--- config.mk ---
export PLATFORM = ihp-sg13g2
export DESIGN_NAME = exe_stage_flat
export DESIGN_NICKNAME = d
export VERILOG_FILES = /design/src/rtl/exe_stage_if.sv /design/src/rtl/exe_stage.sv /design/src/flat_wrapper.sv
export SDC_FILE = /design/constraint.sdc
export NUM_CORES = 1
export LEC_CHECK = 0
export BUFFER_PORTS_ARGS = -buffer_cell sg13g2_buf_4
export CAP_MARGIN = 20
export CORE_UTILIZATION = 40
export DETAILED_ROUTE_END_ITERATION = 7
export GPL_ROUTABILITY_DRIVEN = 0
export HOLD_SLACK_MARGIN = 0.06
export PLACE_DENSITY = 0.67
export REMOVE_ABC_BUFFERS = 1
export SETUP_SLACK_MARGIN = 0.5
export SLEW_MARGIN = 15
export SYNTH_ARGS = -nofsm -noshare
export SYNTH_HDL_FRONTEND = slang
export SYNTH_SLANG_ARGS = --single-unit
--- constraint.sdc ---
create_clock -name clk -period 6.65 [get_ports clk]
set_input_delay 0.665 -clock clk [delete_from_list [all_inputs] [get_ports clk]]
set_output_delay 0.665 -clock clk [all_outputs]
set_load 0.01 [all_outputs]
--- src/rtl/exe_stage_if.sv ---
// exe_stage_if: ID/EX operands, forwarding feedback and EX/MEM results of the execute stage
interface exe_stage_if;
  logic        fwd_en, status_update, branch_en, mem_read_in, mem_write_in, wb_en_in, imm;
  logic [3:0]  exe_cmd, reg_dest_in, status_in, src1_idx, src2_idx;
  logic [11:0] shifter_operand;
  logic [23:0] signed_imm;
  logic [31:0] pc_in, rn_in, rm_in;
  logic [3:0]  mem_fwd_dest, wb_dest;
  logic        mem_fwd_wb_en, wb_wb_en;
  logic [31:0] wb_value;
  logic        branch_taken;
  logic [31:0] branch_addr;
  logic [3:0]  status_reg;
  logic [31:0] alu_result, store_data;
  logic [3:0]  reg_dest;
  logic        mem_read, mem_write, wb_en;
  modport slave (
    input  fwd_en, status_update, branch_en, mem_read_in, mem_write_in, wb_en_in, imm,
           exe_cmd, reg_dest_in, status_in, src1_idx, src2_idx, shifter_operand, signed_imm,
           pc_in, rn_in, rm_in, mem_fwd_dest, mem_fwd_wb_en, wb_dest, wb_wb_en, wb_value,
    output branch_taken, branch_addr, status_reg, alu_result, store_data, reg_dest,
           mem_read, mem_write, wb_en
  );
  modport master (
    output fwd_en, status_update, branch_en, mem_read_in, mem_write_in, wb_en_in, imm,
           exe_cmd, reg_dest_in, status_in, src1_idx, src2_idx, shifter_operand, signed_imm,
           pc_in, rn_in, rm_in, mem_fwd_dest, mem_fwd_wb_en, wb_dest, wb_wb_en, wb_value,
    input  branch_taken, branch_addr, status_reg, alu_result, store_data, reg_dest,
           mem_read, mem_write, wb_en
  );
endinterface

--- src/rtl/exe_stage.sv ---
// exe_stage: ARM execute stage with forwarding, shifter, ALU, NZCV register and EX/MEM register
module exe_stage #(
  parameter int WIDTH = 32
) (
  input logic clk,
  input logic reset,
  exe_stage_if.slave bus
);
  logic [WIDTH-1:0] a, src2, val2, shifted, asr, bb, res;
  logic [2*WIDTH-1:0] imm_rot, ror_dbl;
  logic [WIDTH:0] sum;
  logic [4:0] sh;
  logic [1:0] typ;
  logic cin, arith, sub, valid, n, z, c, v;
  always_comb begin
    a = bus.fwd_en && bus.mem_fwd_wb_en && bus.mem_fwd_dest == bus.src1_idx ? bus.alu_result :
        bus.fwd_en && bus.wb_wb_en && bus.wb_dest == bus.src1_idx ? bus.wb_value : bus.rn_in;
    src2 = bus.fwd_en && bus.mem_fwd_wb_en && bus.mem_fwd_dest == bus.src2_idx ? bus.alu_result :
           bus.fwd_en && bus.wb_wb_en && bus.wb_dest == bus.src2_idx ? bus.wb_value : bus.rm_in;
    sh = bus.shifter_operand[11:7];
    typ = bus.shifter_operand[6:5];
    imm_rot = {2{24'b0, bus.shifter_operand[7:0]}} >> {bus.shifter_operand[11:8], 1'b0};
    ror_dbl = {src2, src2} >> sh;
    asr = $signed(src2) >>> sh;
    shifted = typ == 2'b00 ? src2 << sh : typ == 2'b01 ? src2 >> sh : typ == 2'b10 ? asr : ror_dbl[WIDTH-1:0];
    val2 = bus.imm ? imm_rot[WIDTH-1:0] :
           (bus.mem_read_in | bus.mem_write_in) ? {{(WIDTH-12){1'b0}}, bus.shifter_operand} : shifted;
    sub = bus.exe_cmd == 4'b0100 || bus.exe_cmd == 4'b0101;
    arith = sub || bus.exe_cmd == 4'b0010 || bus.exe_cmd == 4'b0011;
    // ADC and SBC both add the raw carry; SUB supplies the +1 of two's complement
    cin = bus.exe_cmd == 4'b0010 ? 1'b0 : bus.exe_cmd == 4'b0100 ? 1'b1 : bus.status_in[1];
    bb = sub ? ~val2 : val2;
    sum = {1'b0, a} + {1'b0, bb} + {{WIDTH{1'b0}}, cin};
    valid = arith || bus.exe_cmd == 4'b0001 || bus.exe_cmd == 4'b1001 || bus.exe_cmd == 4'b0110 ||
            bus.exe_cmd == 4'b0111 || bus.exe_cmd == 4'b1000;
    res = arith ? sum[WIDTH-1:0] :
          bus.exe_cmd == 4'b0001 ? val2 :
          bus.exe_cmd == 4'b1001 ? ~val2 :
          bus.exe_cmd == 4'b0110 ? a & val2 :
          bus.exe_cmd == 4'b0111 ? a | val2 :
          bus.exe_cmd == 4'b1000 ? a ^ val2 : '0;
    n = res[WIDTH-1];
    z = res == '0;
    c = arith ? sum[WIDTH] : bus.status_reg[1];
    v = arith ? (sub ? a[WIDTH-1] != val2[WIDTH-1] : a[WIDTH-1] == val2[WIDTH-1]) && res[WIDTH-1] != a[WIDTH-1]
              : bus.status_reg[0];
  end
  assign bus.branch_taken = bus.branch_en;
  assign bus.branch_addr = bus.pc_in + {{6{bus.signed_imm[23]}}, bus.signed_imm, 2'b00};
  always_ff @(posedge clk or posedge reset)
    if (reset) begin
      bus.status_reg <= '0;
      bus.alu_result <= '0;
      bus.store_data <= '0;
      bus.reg_dest <= '0;
      bus.mem_read <= 1'b0;
      bus.mem_write <= 1'b0;
      bus.wb_en <= 1'b0;
    end else begin
      if (bus.status_update && valid) bus.status_reg <= {n, z, c, v};
      bus.alu_result <= res;
      bus.store_data <= src2;
      bus.reg_dest <= bus.reg_dest_in;
      bus.mem_read <= bus.mem_read_in;
      bus.mem_write <= bus.mem_write_in;
      bus.wb_en <= bus.wb_en_in;
    end
endmodule

--- src/flat_wrapper.sv ---
// flat-port wrapper written by rule: the top's interface ports become plain ports
module exe_stage_flat 
#(
  parameter int WIDTH = 32
)
  (clk, reset, bus_fwd_en, bus_status_update, bus_branch_en, bus_mem_read_in, bus_mem_write_in, bus_wb_en_in, bus_imm, bus_exe_cmd, bus_reg_dest_in, bus_status_in, bus_src1_idx, bus_src2_idx, bus_shifter_operand, bus_signed_imm, bus_pc_in, bus_rn_in, bus_rm_in, bus_mem_fwd_dest, bus_mem_fwd_wb_en, bus_wb_dest, bus_wb_wb_en, bus_wb_value, bus_branch_taken, bus_branch_addr, bus_status_reg, bus_alu_result, bus_store_data, bus_reg_dest, bus_mem_read, bus_mem_write, bus_wb_en);
  exe_stage_if bus_i ();
  input logic clk;
  input logic reset;
  input wire logic [$bits(bus_i.fwd_en)-1:0] bus_fwd_en;
  input wire logic [$bits(bus_i.status_update)-1:0] bus_status_update;
  input wire logic [$bits(bus_i.branch_en)-1:0] bus_branch_en;
  input wire logic [$bits(bus_i.mem_read_in)-1:0] bus_mem_read_in;
  input wire logic [$bits(bus_i.mem_write_in)-1:0] bus_mem_write_in;
  input wire logic [$bits(bus_i.wb_en_in)-1:0] bus_wb_en_in;
  input wire logic [$bits(bus_i.imm)-1:0] bus_imm;
  input wire logic [$bits(bus_i.exe_cmd)-1:0] bus_exe_cmd;
  input wire logic [$bits(bus_i.reg_dest_in)-1:0] bus_reg_dest_in;
  input wire logic [$bits(bus_i.status_in)-1:0] bus_status_in;
  input wire logic [$bits(bus_i.src1_idx)-1:0] bus_src1_idx;
  input wire logic [$bits(bus_i.src2_idx)-1:0] bus_src2_idx;
  input wire logic [$bits(bus_i.shifter_operand)-1:0] bus_shifter_operand;
  input wire logic [$bits(bus_i.signed_imm)-1:0] bus_signed_imm;
  input wire logic [$bits(bus_i.pc_in)-1:0] bus_pc_in;
  input wire logic [$bits(bus_i.rn_in)-1:0] bus_rn_in;
  input wire logic [$bits(bus_i.rm_in)-1:0] bus_rm_in;
  input wire logic [$bits(bus_i.mem_fwd_dest)-1:0] bus_mem_fwd_dest;
  input wire logic [$bits(bus_i.mem_fwd_wb_en)-1:0] bus_mem_fwd_wb_en;
  input wire logic [$bits(bus_i.wb_dest)-1:0] bus_wb_dest;
  input wire logic [$bits(bus_i.wb_wb_en)-1:0] bus_wb_wb_en;
  input wire logic [$bits(bus_i.wb_value)-1:0] bus_wb_value;
  output wire logic [$bits(bus_i.branch_taken)-1:0] bus_branch_taken;
  output wire logic [$bits(bus_i.branch_addr)-1:0] bus_branch_addr;
  output wire logic [$bits(bus_i.status_reg)-1:0] bus_status_reg;
  output wire logic [$bits(bus_i.alu_result)-1:0] bus_alu_result;
  output wire logic [$bits(bus_i.store_data)-1:0] bus_store_data;
  output wire logic [$bits(bus_i.reg_dest)-1:0] bus_reg_dest;
  output wire logic [$bits(bus_i.mem_read)-1:0] bus_mem_read;
  output wire logic [$bits(bus_i.mem_write)-1:0] bus_mem_write;
  output wire logic [$bits(bus_i.wb_en)-1:0] bus_wb_en;
  assign bus_i.fwd_en = bus_fwd_en;
  assign bus_i.status_update = bus_status_update;
  assign bus_i.branch_en = bus_branch_en;
  assign bus_i.mem_read_in = bus_mem_read_in;
  assign bus_i.mem_write_in = bus_mem_write_in;
  assign bus_i.wb_en_in = bus_wb_en_in;
  assign bus_i.imm = bus_imm;
  assign bus_i.exe_cmd = bus_exe_cmd;
  assign bus_i.reg_dest_in = bus_reg_dest_in;
  assign bus_i.status_in = bus_status_in;
  assign bus_i.src1_idx = bus_src1_idx;
  assign bus_i.src2_idx = bus_src2_idx;
  assign bus_i.shifter_operand = bus_shifter_operand;
  assign bus_i.signed_imm = bus_signed_imm;
  assign bus_i.pc_in = bus_pc_in;
  assign bus_i.rn_in = bus_rn_in;
  assign bus_i.rm_in = bus_rm_in;
  assign bus_i.mem_fwd_dest = bus_mem_fwd_dest;
  assign bus_i.mem_fwd_wb_en = bus_mem_fwd_wb_en;
  assign bus_i.wb_dest = bus_wb_dest;
  assign bus_i.wb_wb_en = bus_wb_wb_en;
  assign bus_i.wb_value = bus_wb_value;
  assign bus_branch_taken = bus_i.branch_taken;
  assign bus_branch_addr = bus_i.branch_addr;
  assign bus_status_reg = bus_i.status_reg;
  assign bus_alu_result = bus_i.alu_result;
  assign bus_store_data = bus_i.store_data;
  assign bus_reg_dest = bus_i.reg_dest;
  assign bus_mem_read = bus_i.mem_read;
  assign bus_mem_write = bus_i.mem_write;
  assign bus_wb_en = bus_i.wb_en;
  exe_stage #(.WIDTH(WIDTH)) u_core (.clk(clk), .reset(reset), .bus(bus_i));
endmodule
==> run summary, run 1 <==
status: finished with violations
failing checks: fanout limit
Reg2Reg Capture Point: u_core.bus.status_reg[2]
# H-tree levels: 4
clock sinks: 75
biggest regs: u_core.bus.alu_result (32), u_core.bus.store_data (32)
skew final: 5.461 ps
average size of a mapped cell: 11.38 um^2
Top Metal Used: Metal5
Clock Pin Slew Worst Setup and Hold Paths: 30 ps
power per cell area: 67.55 mW/mm^2
Worst-Margin Slew: 762.3 ps
reg2reg path depth: 22
Metal3 Wirelength: 56980 um
Root Driver: buf_16
Final Hold Vio Count: 0
clk buf depth: 2
worst path arrival time: 6090 ps
die height: 327.4 um
largest net degree at the start of global routing: 17
pins over their fanout limit: 1
Worst Setup Slack post-DPL: 377.6 ps
Crit Path Class: in2reg
CP Capture Type: register
fin crit share: 90.08%
commonest cells after routing, fill and taps aside: 328 x o21ai_1, 310 x nand2_1, 310 x buf_1
Die Width: 327.4 um
worst-path fanout max: 8
RR Startpoint: u_core.bus.alu_result[8]
Port Buffer Count: 301
unrepaired setup endpoints after global routing: false
DRC viols: 0
Worst Setup Start Kind: input pin
Ant. Diodes: 0
Synth-to-Final Area Change: 9.674%
commonest non-fill, non-tap cell in the layout: o21ai_1
Starting Density: 40.78%
final critical-path required period: 5990 ps
hpwl dp: 108700 um
worst skew pair latency: 230 ps
mapped cell area: 0.03419 mm^2
post-layout util: 44.73%
Total Wirelength: 128900 um
length of routed Metal4 wiring: 18310 um
tapcell count: 0
Worst R2R Setup Slack: 1650 ps
synth warn: 1
Fillers: 5309
max-cap violation count: 0
DR vias/cell: 7.927
cell count after synthesis: 3004
Non-Filler Instances: 3200
leak pwr: 3086 nW
gr usage total: 15.01%
Pins Over Slew Limit: 0
Max Freq: 166.9 MHz
die area: 0.1072 mm^2
Max-Slew Margin vs Limit: 69.60%
# rows: 76
CTS tree: built
Final setup viols: 0
Setup crit end: u_core.bus.status_reg[2]
first-pass GRT wire length: 182100 um
I/O pin cnt: 311
drt pass-1 iters: 5
ys flop type: dfrbpq_1
initial antenna violation count: 0
CTS Buf Count: 17
total grt overflow: 0
Via Count: 25370
DRT Metal2 WL: 50480 um
wire per inst: 40.29 um
Synth Register Bits: 75
1st-iter DRT viols: 3078
Seq/Total Area, Yosys: 10.75%
nets: 3400
Final ANT Viol Nets: 0
Critical Path RT: 6750 ps
crit path launch: bus_mem_fwd_dest[3]
number of global-route vias before repair: 23090
VDD IR max: 4.355 mV
post-route setup slack: 659.5 ps
core area: 0.08384 mm^2
Placed Cells incl. Taps: 3155
Fin Setup TNS: 0 ps
HP Class: reg2reg
share of cells above drive strength 1: 11.44%
synth unique cells: 39
[per-stage QoR]
stage                     instance area, um^2  total power [W]  hold WS, ps
after floorplan                         29860         0.001364        287.4
after global placement                  36460         0.001880        303.2
after detailed placement                36460         0.001903        309.9
after CTS                               37260         0.002477        317.3
after global routing                    37500         0.002622        322.9
final                                   37500         0.002533        315.6
[worst max-delay path, cell delays in order]
cell,delay (ps)
buf_4,70
xnor2_1,100
and3_1,210
buf_1,270
a22oi_1,270
a221oi_1,530
a21oi_1,150
mux4_1,320
a221oi_1,370
or4_1,290
buf_1,200
and2_1,170
and3_1,140
a221oi_1,130
and2_1,150
o21ai_1,200
nand2_2,140
a221oi_1,250
a221oi_1,170
or3_1,210
a221oi_1,280
or2_1,210
mux2_1,190
nor3_1,140
nand4_1,150
o21ai_1,100
[synth_stat cells (25+ instances only)]
cell type,instances,area share (%)
dfrbpq_1,75,11
and2_1,70,1.9
nor4_1,31,0.99
nor3_1,138,3.7
buf_2,92,2.4
nand3_1,72,1.9
o21ai_1,328,8.7
nand4_1,46,1.5
a22oi_1,136,4.3
nor2_1,244,5.2
xnor2_1,113,4.8
or2_1,73,1.9
buf_4,48,2.0
inv_1,138,2.2
nand2_1,311,6.6
nand2b_1,45,1.2
mux2_1,91,4.8
mux4_1,56,6.2
xor2_1,25,1.1
nor2b_1,27,0.72
buf_1,290,6.2
a21o_1,83,3.1
a221oi_1,167,7.1
a21oi_1,176,4.7
[logic make-up after synthesis]
kind of cell	synth area share (%)
compound gates	28.12
xor+xnor	5.859
buf+inv	15.07
flops	10.75
mux	11.07
simple gates	29.13
[cell type report]
cell class	count	area (um^2)	share of cell area, %
clock buffer	17	771.1	2.056
timing repair buffer	628	6793	18.11
inverter	147	820.1	2.187
clock inverter	5	27.22	0.07258
multi-input combinational	2328	25410	67.77
sequential	75	3674	9.798
[how the worst min path moves through the flow]
stage	from	to	slack, ps	depth (start not counted)
2_1_floorplan	u_core.bus.status_reg[2]	u_core.bus.status_reg[2]	290	2
3_3_place_gp	u_core.bus.status_reg[2]	u_core.bus.status_reg[2]	300	2
3_5_place_dp	u_core.bus.status_reg[1]	u_core.bus.status_reg[1]	310	1
4_1_cts	u_core.bus.status_reg[1]	u_core.bus.status_reg[1]	320	1
5_1_grt	u_core.bus.status_reg[1]	u_core.bus.status_reg[1]	320	1
6_report	u_core.bus.status_reg[1]	u_core.bus.status_reg[1]	320	1
[metal layers]
layer	GRT usage, %	vias up
Metal5	0.5538	-
Metal4	3.121	318
Metal3	24.27	2308
Metal2	33.13	11640
Metal1	-	11100
[power breakdown]
group	internal (W)	total [W]	switching (W)
clock	0.000371	0.000573	0.000200
combinational	0.000490	0.00126	0.000765
sequential	0.000671	0.000704	0.0000323
total	0.00153	0.00253	0.000997
[what timing repair did]
item | CTS | global route
setup endpoints to repair | 0 | 8
setup buffers | 0 | 23
gates resized for setup | 0 | 8
hold buffers | 0 | 0
Power figures use the tool's default switching activity.
==> run 2, diff against run 1 <==
- ABC_AREA: not set -> 1
- PLACE_DENSITY: 0.67 -> 0.69
==> run 2 against run 1 <==
  * Clock skew is 6.3 ps higher
  * Synthesized area is 29% lower
  * The run still ends with fanout limit unresolved
  * Total power is 17% lower
  * Die area is 27% lower
  * Combinational power is 32% lower
  * Routed wire length is 35% lower
  * Hold slack worse by 9.2 ps
  * Critical endpoint unchanged
  * Global-route usage is 1.5 points lower
  * Highest routed layer unchanged
  * Sequential power is 2% lower
  * Clock power is 4.7% lower
==> run summary, run 2 <==
fin crit share: 84.74% (was 90.08%)
Die Width: 280.7 um (was 327.4 um)
Worst Setup Start Kind: input pin (unchanged)
top cells by area, synth: dfrbpq_1 15%, nand2_1 12%, nand3_1 11%, o21ai_1 10%, a21oi_1 6.5% (was dfrbpq_1 11%, o21ai_1 8.7%, a221oi_1 7.1%, nand2_1 6.6%, mux4_1 6.2%)
top cell type's share of synthesized area: 15.22% (was 10.75%)
worst-path fanout max: 8 (unchanged)
CTS Buf Count: 17 (unchanged)
unrepaired setup endpoints after global routing: false (unchanged)
I/O pin cnt: 311 (unchanged)
first-pass GRT wire length: 120700 um (was 182100 um)
cts repair resizes: 0 (unchanged)
leak pwr: 2053 nW (was 3086 nW)
tapcell count: 0 (unchanged)
biggest regs: u_core.bus.alu_result (32), u_core.bus.store_data (32) (unchanged)
worst skew pair latency: 310 ps (was 230 ps)
cell count after synthesis: 2356 (was 3004)
Fillers: 3761 (was 5309)
sw frac: 33.76% (was 39.36%)
# rows: 64 (was 76)
synth cell count leaders: 396 x nand2_1, 304 x nand3_1, 272 x o21ai_1 (was 328 x o21ai_1, 311 x nand2_1, 290 x buf_1)
WHS Path Cells: 2 (was 1)
commonest cells after routing, fill and taps aside: 396 x nand2_1, 304 x nand3_1, 301 x buf_4 (was 328 x o21ai_1, 310 x nand2_1, 310 x buf_1)
Fin Setup TNS: 0 ps (unchanged)
Multi-input gate area: 0.01763 mm^2 (was 0.02541 mm^2)
clock sinks: 75 (unchanged)
Worst Setup Slack post-DPL: 858.4 ps (was 377.6 ps)
Starting Density: 40.68% (was 40.78%)
# H-tree levels: 4 (unchanged)
Root Driver: buf_8 (was buf_16)
HP Class: reg2reg (unchanged)
DR vias/cell: 6.562 (was 7.927)
postcts setup bufs: 0 (unchanged)
Seq/Total Area, Yosys: 15.22% (was 10.75%)
nets: 2893 (was 3400)
post-layout util: 48.78% (was 44.73%)
ys flop type: dfrbpq_1 (unchanged)
commonest non-fill, non-tap cell in the layout: nand2_1 (was o21ai_1)
area leader, netlist: dfrbpq_1 (unchanged)
Via Count: 17670 (was 25370)
failing checks: fanout limit (unchanged)
power per cell area: 72.24 mW/mm^2 (was 67.55 mW/mm^2)
Max Freq: 177.4 MHz (was 166.9 MHz)
Final Cell Area: 0.02894 mm^2 (was 0.03750 mm^2)
Final setup viols: 0 (unchanged)
Ant. Diodes: 0 (unchanged)
status: finished with violations (unchanged)
synth warn: 1 (unchanged)
wire per inst: 30.89 um (was 40.29 um)
core area: 0.05934 mm^2 (was 0.08384 mm^2)
Reg area: 0.003674 mm^2 (unchanged)
Worst-Margin Slew: 869.5 ps (was 762.3 ps)
Max-Slew Margin vs Limit: 65.32% (was 69.60%)
CTS tree: built (unchanged)
post-route setup slack: 1015 ps (was 659.5 ps)
Final Hold Vio Count: 0 (unchanged)
Clock Pin Slew Worst Setup and Hold Paths: 30 ps (about the same)
1st-iter DRT viols: 1589 (was 3078)
DRT Metal2 WL: 36420 um (was 50480 um)
length of routed Metal4 wiring: 8463 um (was 18310 um)
Placed Cells incl. Taps: 2671 (was 3155)
max-cap violation count: 0 (unchanged)
Comb power frac: 40.8% (was 49.6%)
Critical Path RT: 6830 ps (was 6750 ps)
min-delay src: u_core.bus.status_reg[0] (was u_core.bus.status_reg[1])
initial antenna violation count: 0 (unchanged)
slowest cell on the critical path: nand3_1 (was a221oi_1)
VDD IR max: 6.540 mV (was 4.355 mV)
Final ANT Viol Nets: 0 (unchanged)
average size of a mapped cell: 10.25 um^2 (was 11.38 um^2)
RR Startpoint: u_core.bus.alu_result[30] (was u_core.bus.alu_result[8])
Metal3 Wirelength: 37640 um (was 56980 um)
skew final: 11.75 ps (was 5.461 ps)
Pins Over Slew Limit: 0 (unchanged)
CP max stage delay: 300 ps (was 530 ps)
hold endpoint: u_core.bus.status_reg[0] (was u_core.bus.status_reg[1])
die area: 0.07877 mm^2 (was 0.1072 mm^2)
worst path arrival time: 5820 ps (was 6090 ps)
Port Buffer Count: 301 (unchanged)
Crit Path Class: in2reg (unchanged)
DRC viols: 0 (unchanged)
Synth-to-Final Area Change: 19.90% (was 9.674%)
mapped cell area: 0.02414 mm^2 (was 0.03419 mm^2)
cell-internal power: 0.001383 W (was 0.001533 W)
CP Capture Type: register (unchanged)
Synth Register Bits: 75 (unchanged)
synth unique cells: 37 (was 39)
most common cell in the synthesized netlist: nand2_1 (was o21ai_1)
gr usage total: 13.54% (was 15.01%)
hold buffers post-CTS: 0 (unchanged)
Worst R2R Setup Slack: 2240 ps (was 1650 ps)
drt pass-1 iters: 7 (was 5)
die height: 280.7 um (was 327.4 um)
final critical-path required period: 5635 ps (was 5990 ps)
clk buf depth: 2 (unchanged)
share of cells above drive strength 1: 15.48% (was 11.44%)
reg2reg path depth: 41 (was 22)
Reg2Reg Capture Point: u_core.bus.status_reg[2] (unchanged)
pins over their fanout limit: 1 (unchanged)
clock power share: 26.1% (was 22.6%)
number of global-route vias before repair: 16510 (was 23090)
placed cell area: 0.02817 mm^2 (was 0.03646 mm^2)
hpwl dp: 72420 um (was 108700 um)
Total Wirelength: 83190 um (was 128900 um)
Non-Filler Instances: 2693 (was 3200)
switching power: 0.0007058 W (was 0.0009972 W)
total grt overflow: 0 (unchanged)
part of the power in registers: 33.1% (was 27.8%)
largest net degree at the start of global routing: 17 (unchanged)
==> run 2: final cells by class <==
cell class | count | share of cell area (%)
clock inverters | 5 | 0.09403
repair buffers | 488 | 19.78
inverters | 205 | 3.912
multi-input cells | 1903 | 60.93
flip-flops and latches | 75 | 12.69
clock buffers | 17 | 2.589
==> run 2: metrics by stage <==
stage               total power [W]  hold WS, ps
finish                     0.002091        306.4
floorplan                  0.001153        293.3
detailed placement         0.001533        294.7
global placement           0.001519        294.6
global route               0.002192        331.5
CTS                        0.002083        306.7
==> run 2: power groups by stage <==
stage	sequential, W	clock, W	combinational (W)
floorplan	0.000699	0	0.000454
global placement	0.000697	0	0.000822
detailed placement	0.000697	0	0.000835
CTS	0.000693	0.000551	0.000839
global route	0.000696	0.000573	0.000923
finish	0.000692	0.000546	0.000853
==> run 2: cells by family after synthesis <==
logic type	count (synthesis)	synth area share (%)
multiplexers	38	2.856
AND/OR/NAND/NOR	1246	43.44
AO/OA/AOI/OAI	520	20.81
flip-flops	75	15.22
buffers and inverters	378	11.73
XOR/XNOR	99	5.953
==> run 2: routing by layer <==
layer,up-vias,share of wire [%],GRT usage [%]
Metal3,1061,45,21.97
Metal4,56,10,1.510
Metal5,-,0.80,0.1816
Metal2,8082,44,31.48
Metal1,8472,-,-
==> run 2: how the worst max path moves through the flow <==
stage,to,start
6_report,u_core.bus.status_reg[2],bus_mem_fwd_dest[0]
5_1_grt,u_core.bus.status_reg[2],bus_mem_fwd_dest[0]
4_1_cts,u_core.bus.status_reg[2],bus_mem_fwd_dest[0]
3_5_place_dp,u_core.bus.status_reg[2],bus_mem_fwd_dest[0]
3_3_place_gp,u_core.bus.status_reg[2],bus_mem_fwd_dest[0]
2_1_floorplan,u_core.bus.status_reg[2],bus_exe_cmd[2]
==> run 2: critical path, delay by kind of cell <==
kind,cells,cell delay [ps]
buf+inv,5,700
xor+xnor,3,320
simple gates,34,3530
compound gates,4,590
